==> config.mk <==
export PLATFORM = ihp-sg13g2
export DESIGN_NAME = rf_write_arbiter
export DESIGN_NICKNAME = d
export VERILOG_FILES = /design/src/rtl/rf_write_arbiter.sv
export SDC_FILE = /design/constraint.sdc
export NUM_CORES = 1
export LEC_CHECK = 0
export BUFFER_PORTS_ARGS = -buffer_cell sg13g2_buf_2
export CORE_MARGIN = 22
export CORE_UTILIZATION = 48
export DETAILED_ROUTE_END_ITERATION = 6
export PLACE_DENSITY = 0.71
export SYNTH_ARGS = -nofsm -noshare
export SYNTH_HDL_FRONTEND = slang
export SYNTH_SLANG_ARGS = --single-unit
==> constraint.sdc <==
create_clock -name clk -period 2.1 [get_ports clk]
set_clock_uncertainty 0.1 [all_clocks]
set_input_delay 0.63 -clock clk [delete_from_list [all_inputs] [get_ports clk]]
set_output_delay 0.63 -clock clk [all_outputs]
set_load 0.01 [all_outputs]
==> src/rtl/rf_write_arbiter.sv <==
// +--------------------------------------------------------------------------+
// | rf_write_arbiter: merges ALU and queued MDU writebacks onto one regfile   |
// | write port and exports a pending-write mask.  Rev 1.0                     |
// +--------------------------------------------------------------------------+
`default_nettype none

module rf_write_arbiter #(
  parameter int DWIDTH     = 32,
  parameter int FIFO_DEPTH = 2
) (
  input  logic              clk,
  input  logic              rst,
  input  logic              alu_valid,
  input  logic [4:0]        alu_addr,
  input  logic [DWIDTH-1:0] alu_data,
  input  logic              mdu_valid,
  output logic              mdu_ready,
  input  logic [4:0]        mdu_addr,
  input  logic [DWIDTH-1:0] mdu_data,
  output logic              wr,
  output logic [4:0]        wraddr,
  output logic [DWIDTH-1:0] din,
  output logic [31:0]       pending
);

  localparam int              c_pw   = $clog2(FIFO_DEPTH);
  localparam int              c_cw   = c_pw + 1;
  localparam logic [c_cw-1:0] c_full = c_cw'(FIFO_DEPTH);

  logic [4:0]        addr_q [FIFO_DEPTH];
  logic [4:0]        addr_d [FIFO_DEPTH];
  logic [DWIDTH-1:0] data_q [FIFO_DEPTH];
  logic [DWIDTH-1:0] data_d [FIFO_DEPTH];
  logic [FIFO_DEPTH-1:0] live_q, live_d;
  logic [c_pw-1:0]   wptr_q, wptr_d, rptr_q, rptr_d;
  logic [c_cw-1:0]   count_q, count_d;
  logic              wr_q, wr_d;
  logic [4:0]        wraddr_q, wraddr_d;
  logic [DWIDTH-1:0] din_q, din_d;
  logic [31:0]       pending_q, pending_d;

  logic w_alu_issue;
  logic w_push;
  logic w_enq;
  logic w_pop;

  assign mdu_ready   = (count_q != c_full);
  assign w_alu_issue = alu_valid && (alu_addr != 5'd0);
  assign w_push      = mdu_valid && mdu_ready;
  // r0 handshakes are accepted but never occupy a slot.
  assign w_enq       = w_push && (mdu_addr != 5'd0);
  assign w_pop       = !w_alu_issue && (count_q != '0);

  always_comb begin
    addr_d    = addr_q;
    data_d    = data_q;
    live_d    = live_q;
    wptr_d    = wptr_q;
    rptr_d    = rptr_q;
    count_d   = count_q;
    wr_d      = 1'b0;
    wraddr_d  = wraddr_q;
    din_d     = din_q;
    pending_d = '0;

    if (w_alu_issue) begin
      wr_d     = 1'b1;
      wraddr_d = alu_addr;
      din_d    = alu_data;
      // Squash older queued writes to the same register; a same-cycle push is
      // applied afterwards so it stays live as the younger write.
      for (int i = 0; i < FIFO_DEPTH; i++) begin
        if (live_q[i] && (addr_q[i] == alu_addr)) begin
          live_d[i] = 1'b0;
        end
      end
    end else if (w_pop) begin
      wr_d = live_q[rptr_q];
      if (live_q[rptr_q]) begin
        wraddr_d = addr_q[rptr_q];
        din_d    = data_q[rptr_q];
      end
      live_d[rptr_q] = 1'b0;
      rptr_d         = rptr_q + c_pw'(1);
    end

    if (w_enq) begin
      addr_d[wptr_q] = mdu_addr;
      data_d[wptr_q] = mdu_data;
      live_d[wptr_q] = 1'b1;
      wptr_d         = wptr_q + c_pw'(1);
    end

    case ({w_enq, w_pop})
      2'b10:   count_d = count_q + c_cw'(1);
      2'b01:   count_d = count_q - c_cw'(1);
      default: count_d = count_q;
    endcase

    for (int i = 0; i < FIFO_DEPTH; i++) begin
      if (live_d[i]) begin
        pending_d = pending_d | (32'(1) << addr_d[i]);
      end
    end
    pending_d[0] = 1'b0;
  end

  always_ff @(posedge clk) begin
    if (rst) begin
      for (int i = 0; i < FIFO_DEPTH; i++) begin
        addr_q[i] <= '0;
        data_q[i] <= '0;
      end
      live_q    <= '0;
      wptr_q    <= '0;
      rptr_q    <= '0;
      count_q   <= '0;
      wr_q      <= 1'b0;
      wraddr_q  <= '0;
      din_q     <= '0;
      pending_q <= '0;
    end else begin
      addr_q    <= addr_d;
      data_q    <= data_d;
      live_q    <= live_d;
      wptr_q    <= wptr_d;
      rptr_q    <= rptr_d;
      count_q   <= count_d;
      wr_q      <= wr_d;
      wraddr_q  <= wraddr_d;
      din_q     <= din_d;
      pending_q <= pending_d;
    end
  end

  assign wr      = wr_q;
  assign wraddr  = wraddr_q;
  assign din     = din_q;
  assign pending = pending_q;

endmodule

`default_nettype wire

# Yosys cells after proc, flatten, opt, wreduce, memory -nomap -nowiden
# Index checks and enable logic that the tools add are counted.
# op_classes
add_sub_neg	4
shifts	2
n_eq_ne	5
order_cmp	7
muxes	35
n_bitwise	7
reduce_logical	18
# op_table
operator	n
2-to-1 mux 32 bit	9
bitwise mux 64 bit	1
left shift 1 x 5 -> 32 bit, first input constant	2
2-to-1 mux 5 bit	7
demux 32 bit (select 1 bit)	1
OR 32 bit	1
bitwise mux 10 bit	1
equality test 5 bit	2
2-to-1 mux 10 bit	1
nonzero test 5 bit	2
logical AND 1 bit	9
2-to-1 mux 1 bit	8
nonzero test 2 bit	4
2-to-1 mux 2 bit	3
demux 5 bit (select 1 bit)	1
>= comparator 2 bit, second input constant	2
< comparator 1 x 2 -> 1 bit, second input constant	2
inverter 1 -> 2 bit	2
case mux 2 bit (2 select lines)	1
AND reduction 2 bit	2
adder 1 bit, second input constant	2
adder 2 x 1 -> 2 bit, second input constant	1
bitwise AND 2 bit	1
demux 1 bit (select 1 bit)	2
other kinds (10)	11
# totals
in_bits	78
reg_bits	150
output_inout_bits	71

# Depth between registers and ports, before layout
# Gate-level depths: netlist of the first run.
# logic_depth
depth_word	13
mapped_depth	10
mapped_depth_nobuf	6

# Worst setup path after synthesis of the first run
# No wires, ideal clock.
# synth_path
kind	input -> register
startpoint	in mdu_addr[4]
endpoint	reg pending_q[28], in the netlist pending[28]
n_path_buf	4
setup_time_ns	0.128
cell_stages	10
path_slack_ns	0.329
arrival_ns	1.543
path_cell_list	buf_16 > nor3_2 > a221oi_1 > buf_4 > nor4_2 > a21oi_2 > buf_8 > or2_1 > buf_4 > o21ai_1
# synth_between
elab_chain_len	7
# synth_lines
element	line	source
start, declared	18	input logic [4:0] mdu_addr,
nonzero test 5 bit	51	assign w_enq = w_push && (mdu_addr != 5'd0);
logical AND 1 bit	51	
2-to-1 mux 10 bit	87	if (w_enq) begin
left shift 1 x 5 -> 32 bit	102	pending_d = pending_d | (32'(1) << addr_d[i]);
2-to-1 mux 32 bit	101	if (live_d[i]) begin
OR 32 bit	102	
2-to-1 mux 32 bit *	101	
end signal, assigned	132	pending_q <= pending_d;
end, declared	40	logic [31:0] pending_q, pending_d;
# Every way passes the cells marked *; elsewhere a longest branch is shown, timed or not.
# A chain may end at the register's enable or synchronous reset.

# Final worst setup path of the first run
# layout_path
startpoint	in alu_addr[3]
endpoint	reg din_q[28], in the netlist din[28]
# layout_between
elab_chain_len	6
# layout_lines
element	line	source
start, declared	14	input logic [4:0] alu_addr,
nonzero test 5 bit *	48	assign w_alu_issue = alu_valid && (alu_addr != 5'd0);
logical AND 1 bit *	48	
logical NOT 1 bit	52	assign w_pop = !w_alu_issue && (count_q != '0);
logical AND 1 bit	52	
nonzero test 2 bit (no source line)	-	
AND reduction 2 bit (no source line)	-	
end signal, assigned	131	din_q <= din_d;
end, declared	39	logic [DWIDTH-1:0] din_q, din_d;
# Marked as above.

==> impl_metrics.tcl, run 1 <==
set metrics [dict create \
    std_cell_rows 45 \
    vias_per_cell 5.46 \
    internal-power_uw 6500 \
    ys_ff_latch 149 \
    p_per_area_mw_per_mm2 432 \
    synth_comb_area_leader "simple AND/OR/NAND/NOR gates" \
    critPathArrivalTime_ns 1.84 \
    hold_slack_ns 0.191 \
    post_cts_resized 0 \
    wl_per_cell_um 23.6 \
    yosys.area_share.simple 0.237 \
    postCtsSetupBuffers 0 \
    io_pins 149 \
    switching_share 0.180 \
    cts_buffers 49 \
    clock_sinks 149 \
    worst-slew-pin-transition_ns 0.462 \
    synth_compound_area_frac 0.174 \
    drv_cap 0 \
    p_switching_uw 1430 \
    synthTopCellsByArea "dfrbpq_1 (50%), nand2_1 (15%), a21oi_1 (11%)" \
    p_seq_frac 0.511 \
    synth-xor-area-share 0.00803 \
    combPwrFrac 0.075 \
    critPathCaptureType "flop" \
    postSynthCellCount 963 \
    fin_crit_sh 0.812 \
    finalSetupViolCount 0 \
    fmax_mhz 586 \
    insertion_delay_ns 0.37 \
    start_util 0.491 \
    clockBufferDepth 3 \
    drt_iter0_drc 373 \
    die_width_um 218 \
    synthMuxAreaShare 0.00878 \
    syn_area_mm2 0.0145 \
    drv_fanout 1 \
    mostFrequentLayoutCells "nand2_1 (300), a21oi_1 (168), buf_2 (157)" \
    gp_congestion 0.554 \
    synth_area_per_cell_um2 15.0 \
    htreeDepth 5 \
    ys_dominant_reg_cell "dfrbpq_1" \
    final_cell_area_mm2 0.0184 \
    post-route-util 0.623 \
    grt_pass1_wl_um 49000 \
    dpl.hpwl_um 24800 \
    power_frac_clock 0.415 \
    cts_hold_buf 0 \
    hold_path.class "flop to flop" \
    vdd_drop_max_mv 13.0 \
    drive_gt1_frac 0.161 \
    p_leak_uw 0.786 \
    core-area_mm2 0.0295 \
    drc 0 \
    die_h_um 218 \
    antennaDiodeCount 0 \
    hold_viol_final 0 \
    setup_tns_ns 0 \
    synthDominantCellAreaShare 0.505 \
    cp_max_fo 8 \
    fin_nets 1413 \
    place_ws_ns 0.0241 \
    track_usage 0.0891 \
    violations "fanout limit" \
    placedInstanceArea_mm2 0.0168 \
    cts_root_buf "buf_8" \
    critPathRequiredTime_ns 2.24 \
    gr-total-overflow 0 \
    area_delta_synth_final_pct 27.0 \
    cts_tree "built" \
    ys_seq_area_frac 0.505 \
    drv_slew 0 \
    status "finished, violations left" \
    first_global_vias 7333 \
    cp-start-kind "primary input" \
    ant_nets 0 \
    rsz0062_at_grt "false" \
    clk_pin_slew_ns 0.02 \
    portBuffers 147 \
    dieArea_mm2 0.0473 \
    synth_top_cell_by_area "dfrbpq_1" \
    yosysUniqueCellTypes 37 \
    final_common_cell "nand2_1" \
    drt-pass1-iter-count 4 \
    drt_wl_total_um 31700 \
    vias 7332 \
    max_slew_margin 0.816 \
    path_class "primary input to flop" \
    antenna_found_initial 0 \
    yosysWarningCount 1 \
    finalCriticalPeriod_ns 1.71 \
    tap_cells 0 \
    grt_start_max_net_pins 17 \
    worst_slack_ns 0.394 \
]
[cell usage after synthesis (2+ instances only)]
cell      instances
nand2_1         300
a21oi_1         168
dfrbpq_1        149
o21ai_1          81
nor2b_1          44
buf_1            42
buf_2            28
nor2_1           25
nand2b_1         13
a21o_1           11
buf_4            10
inv_1             9
nand3_1           9
xor2_1            8
buf_8             7
mux2_1            7
and2_1            6
nand3b_1          6
nor4_1            5
a221oi_1          4
a22oi_1           4
nand4_1           4
or2_1             4
nor3_1            3
nand2_2           2
nor3_2            2
nor4_2            2
[flip-flops by register name (all words and copies together), names as in the netlist]
signal   cells
data_q      64
din         32
pending     31
addr_q      10
wraddr       5
count_q      2
live_q       2
rptr_q       1
wptr_q       1
wr           1
[path summary, 6_finish.rpt]
check / from / end / slack, ns / depth (start not counted)
worst min-delay path: data_q[59]$_SDFFE_PP0P_ / data_q[59]$_SDFFE_PP0P_ / 0.19 / 2
worst max register to register: rptr_q$_SDFFE_PP0P_ / din[28]$_SDFFE_PP0P_ / 0.51 / 8
worst min register to register: data_q[59]$_SDFFE_PP0P_ / data_q[59]$_SDFFE_PP0P_ / 0.19 / 2
worst max-delay path: alu_addr[3] / din[28]$_SDFFE_PP0P_ / 0.39 / 8
[power groups by stage]
stage          clock network (uW)  logic, uW  registers [uW]
6_report                     3290        593            4050
5_1_grt                      3460        666            4060
4_1_cts                      3320        589            4050
3_5_place_dp                    0        586            4080
3_3_place_gp                    0        577            4080
2_1_floorplan                   0        396            4070
[per-layer routing]
layer,global-route usage,up-vias,wire (um)
Metal1,-,3908,-
Metal2,0.221,3257,16500
Metal3,0.143,165,14100
Metal4,0.00158,2,1110
Metal5,0,-,6
[kinds of logic (layout without fill, tap and decap cells)]
| group | count (synthesis) | after routing |
|---|---|---|
| and+or+nand+nor | 431 | 431 |
| muxes | 7 | 7 |
| buffers and inverters | 97 | 330 |
| DFF | 149 | 149 |
| AOI/OAI and AO/OA | 269 | 269 |
| xor gates and xnor gates | 8 | 8 |
| other | 2 | 150 |
[metrics by stage]
stage               total power (uW)  cells
floorplan                       4470   1111
global placement                4650   1284
detailed placement              4670   1284
CTS                             7960   1344
global route                    8180   1344
finish                          7930   1344
[critical path, stage by stage]
cell     delay [ns]
buf_2          0.09
nor3_2         0.16
a21o_1         0.20
buf_1          0.13
buf_1          0.23
buf_1          0.22
nand2_1        0.08
a21oi_1        0.09
[cell type report]
| type | instances | area, um2 |
|---|---|---|
| clock inverter | 11 | 59.9 |
| timing repair buffer | 261 | 2180 |
| fill | 1609 | 11100 |
| inverter | 9 | 49.0 |
| tie | 150 | 1090 |
| multi-input combinational | 715 | 6190 |
| sequential | 149 | 7300 |
| clock buffer | 49 | 1500 |
(Power assumes the default switching activity.)
==> inputs of run 2 (changes only) <==
==> constraint.sdc (replaced) <==
create_clock -name clk -period 1.7 [get_ports clk]
set_clock_uncertainty 0.1 [all_clocks]
set_input_delay 0.51 -clock clk [delete_from_list [all_inputs] [get_ports clk]]
set_output_delay 0.51 -clock clk [all_outputs]
set_load 0.01 [all_outputs]
==> impl_metrics.tcl, run 2 (synthesized netlist as in run 1, its figures left out) <==
set metrics [dict create \
    critPathRequiredTime_ns 1.09 \
    grt_pass1_wl_um 50100 \
    mostFrequentLayoutCells "nand2_1 (300), buf_2 (169), a21oi_1 (168)" \
    antenna_found_initial 0 \
    fin_nets 1452 \
    portBuffers 147 \
    critPathArrivalTime_ns 0.94 \
    p_per_area_mw_per_mm2 521 \
    register_area_mm2 0.00730 \
    multi_input_area_mm2 0.00619 \
    ant_nets 0 \
    largest_reg_flops 64 \
    clk_pin_slew_ns 0.02 \
    finalSetupViolCount 0 \
    antennaDiodeCount 0 \
    die_h_um 218 \
    hold_viol_final 0 \
    p_leak_uw 0.765 \
    status "finished, violations left" \
    htreeDepth 5 \
    rsz0062_at_grt "false" \
    tap_cells 0 \
    core-area_mm2 0.0295 \
    cp_max_fo 7 \
    postCtsSetupBuffers 0 \
    clock_sinks 149 \
    p_switching_uw 1780 \
    cts_tree "built" \
    drt-pass1-iter-count 5 \
    die_width_um 218 \
    track_usage 0.0905 \
    largest_register "data_q" \
    vias_per_cell 5.36 \
    cp-start-kind "flop" \
    cts_root_buf "buf_8" \
    cts_buffers 49 \
    final_common_cell "nand2_1" \
    switching_share 0.180 \
    cts_hold_buf 0 \
    start_util 0.491 \
    vias 7409 \
    std_cell_rows 45 \
    drv_fanout 1 \
    grt_start_max_net_pins 17 \
    insertion_delay_ns 0.37 \
    hold_slack_ns 0.190 \
    setup_tns_ns 0 \
    fin_crit_sh 0.913 \
    gp_congestion 0.560 \
    combPwrFrac 0.081 \
    internal-power_uw 8080 \
    drv_slew 0 \
    drt_wl_total_um 31900 \
    drt_iter0_drc 349 \
    critPathCaptureType "output port" \
    power_frac_clock 0.412 \
    p_seq_frac 0.507 \
    area_delta_synth_final_pct 30.7 \
    max_slew_margin 0.913 \
    dieArea_mm2 0.0473 \
    drv_cap 0 \
    drive_gt1_frac 0.179 \
    post_cts_resized 0 \
    path_class "flop to output port" \
    finalCriticalPeriod_ns 1.55 \
    clockBufferDepth 3 \
    io_pins 149 \
    violations "fanout limit" \
    vdd_drop_max_mv 26.6 \
    drc 0 \
    dpl.hpwl_um 25300 \
    first_global_vias 7623 \
    fillerInstances 1561 \
    fmax_mhz 644 \
    worst-slew-pin-transition_ns 0.218 \
    hold_path.class "flop to flop" \
    gr-total-overflow 0 \
    wl_per_cell_um 23.1 \
]
==> run 2: worst paths after layout <==
check	start	to	slack (ns)	depth (start not counted)
setup / recovery	count_q[0]$_SDFFE_PP0P_	mdu_ready	0.15	2
hold / removal	data_q[61]$_SDFFE_PP0P_	data_q[61]$_SDFFE_PP0P_	0.19	2
setup reg to reg	count_q[0]$_SDFFE_PP0P_	pending[2]$_SDFF_PP0_	0.23	6
hold reg to reg	data_q[61]$_SDFFE_PP0P_	data_q[61]$_SDFFE_PP0P_	0.19	2
==> run 2: cell type report <==
cell class / count / share of cell area
clock buffer: 49 / 0.0796
clock inverter: 11 / 0.00317
inverter: 9 / 0.00259
multi-input combinational: 715 / 0.327
sequential: 149 / 0.386
tie: 150 / 0.0576
timing repair buffer: 300 / 0.144
==> run 2: per-layer routing <==
| layer | wire length [um] | global-route usage | part of all wire | up-vias |
|---|---|---|---|---|
| Metal5 | 2 | 0 | 0.000063 | - |
| Metal1 | - | - | - | 3986 |
| Metal3 | 14300 | 0.148 | 0.45 | 160 |
| Metal4 | 1060 | 0.00307 | 0.033 | 2 |
| Metal2 | 16500 | 0.219 | 0.52 | 3261 |
==> run 2: metrics by stage <==
stage | cells | utilization | worst slack (ns) | cell area [um2] | total power, uW
5_1_grt | 1383 | 0.641 | 0.0718 | 18900 | 10200
6_report | 1383 | 0.641 | 0.148 | 18900 | 9860
4_1_cts | 1383 | 0.641 | 0.101 | 18900 | 9880
3_3_place_gp | 1323 | 0.588 | -0.189 | 17300 | 5820
3_5_place_dp | 1323 | 0.588 | -0.181 | 17300 | 5830
2_1_floorplan | 1111 | - | 0.0490 | 15500 | 5520
==> run 2: critical path: stages (launching register included) <==
cell	delay, ns
dfrbpq_1	0.22
nand2b_1	0.22
buf_2	0.14
==> run 2: power groups by stage <==
stage	clock [uW]	combinational (uW)	sequential (uW)
floorplan	0	489	5030
global placement	0	785	5030
detailed placement	0	794	5040
CTS	4080	799	5000
global route	4250	898	5010
finish	4060	803	5000
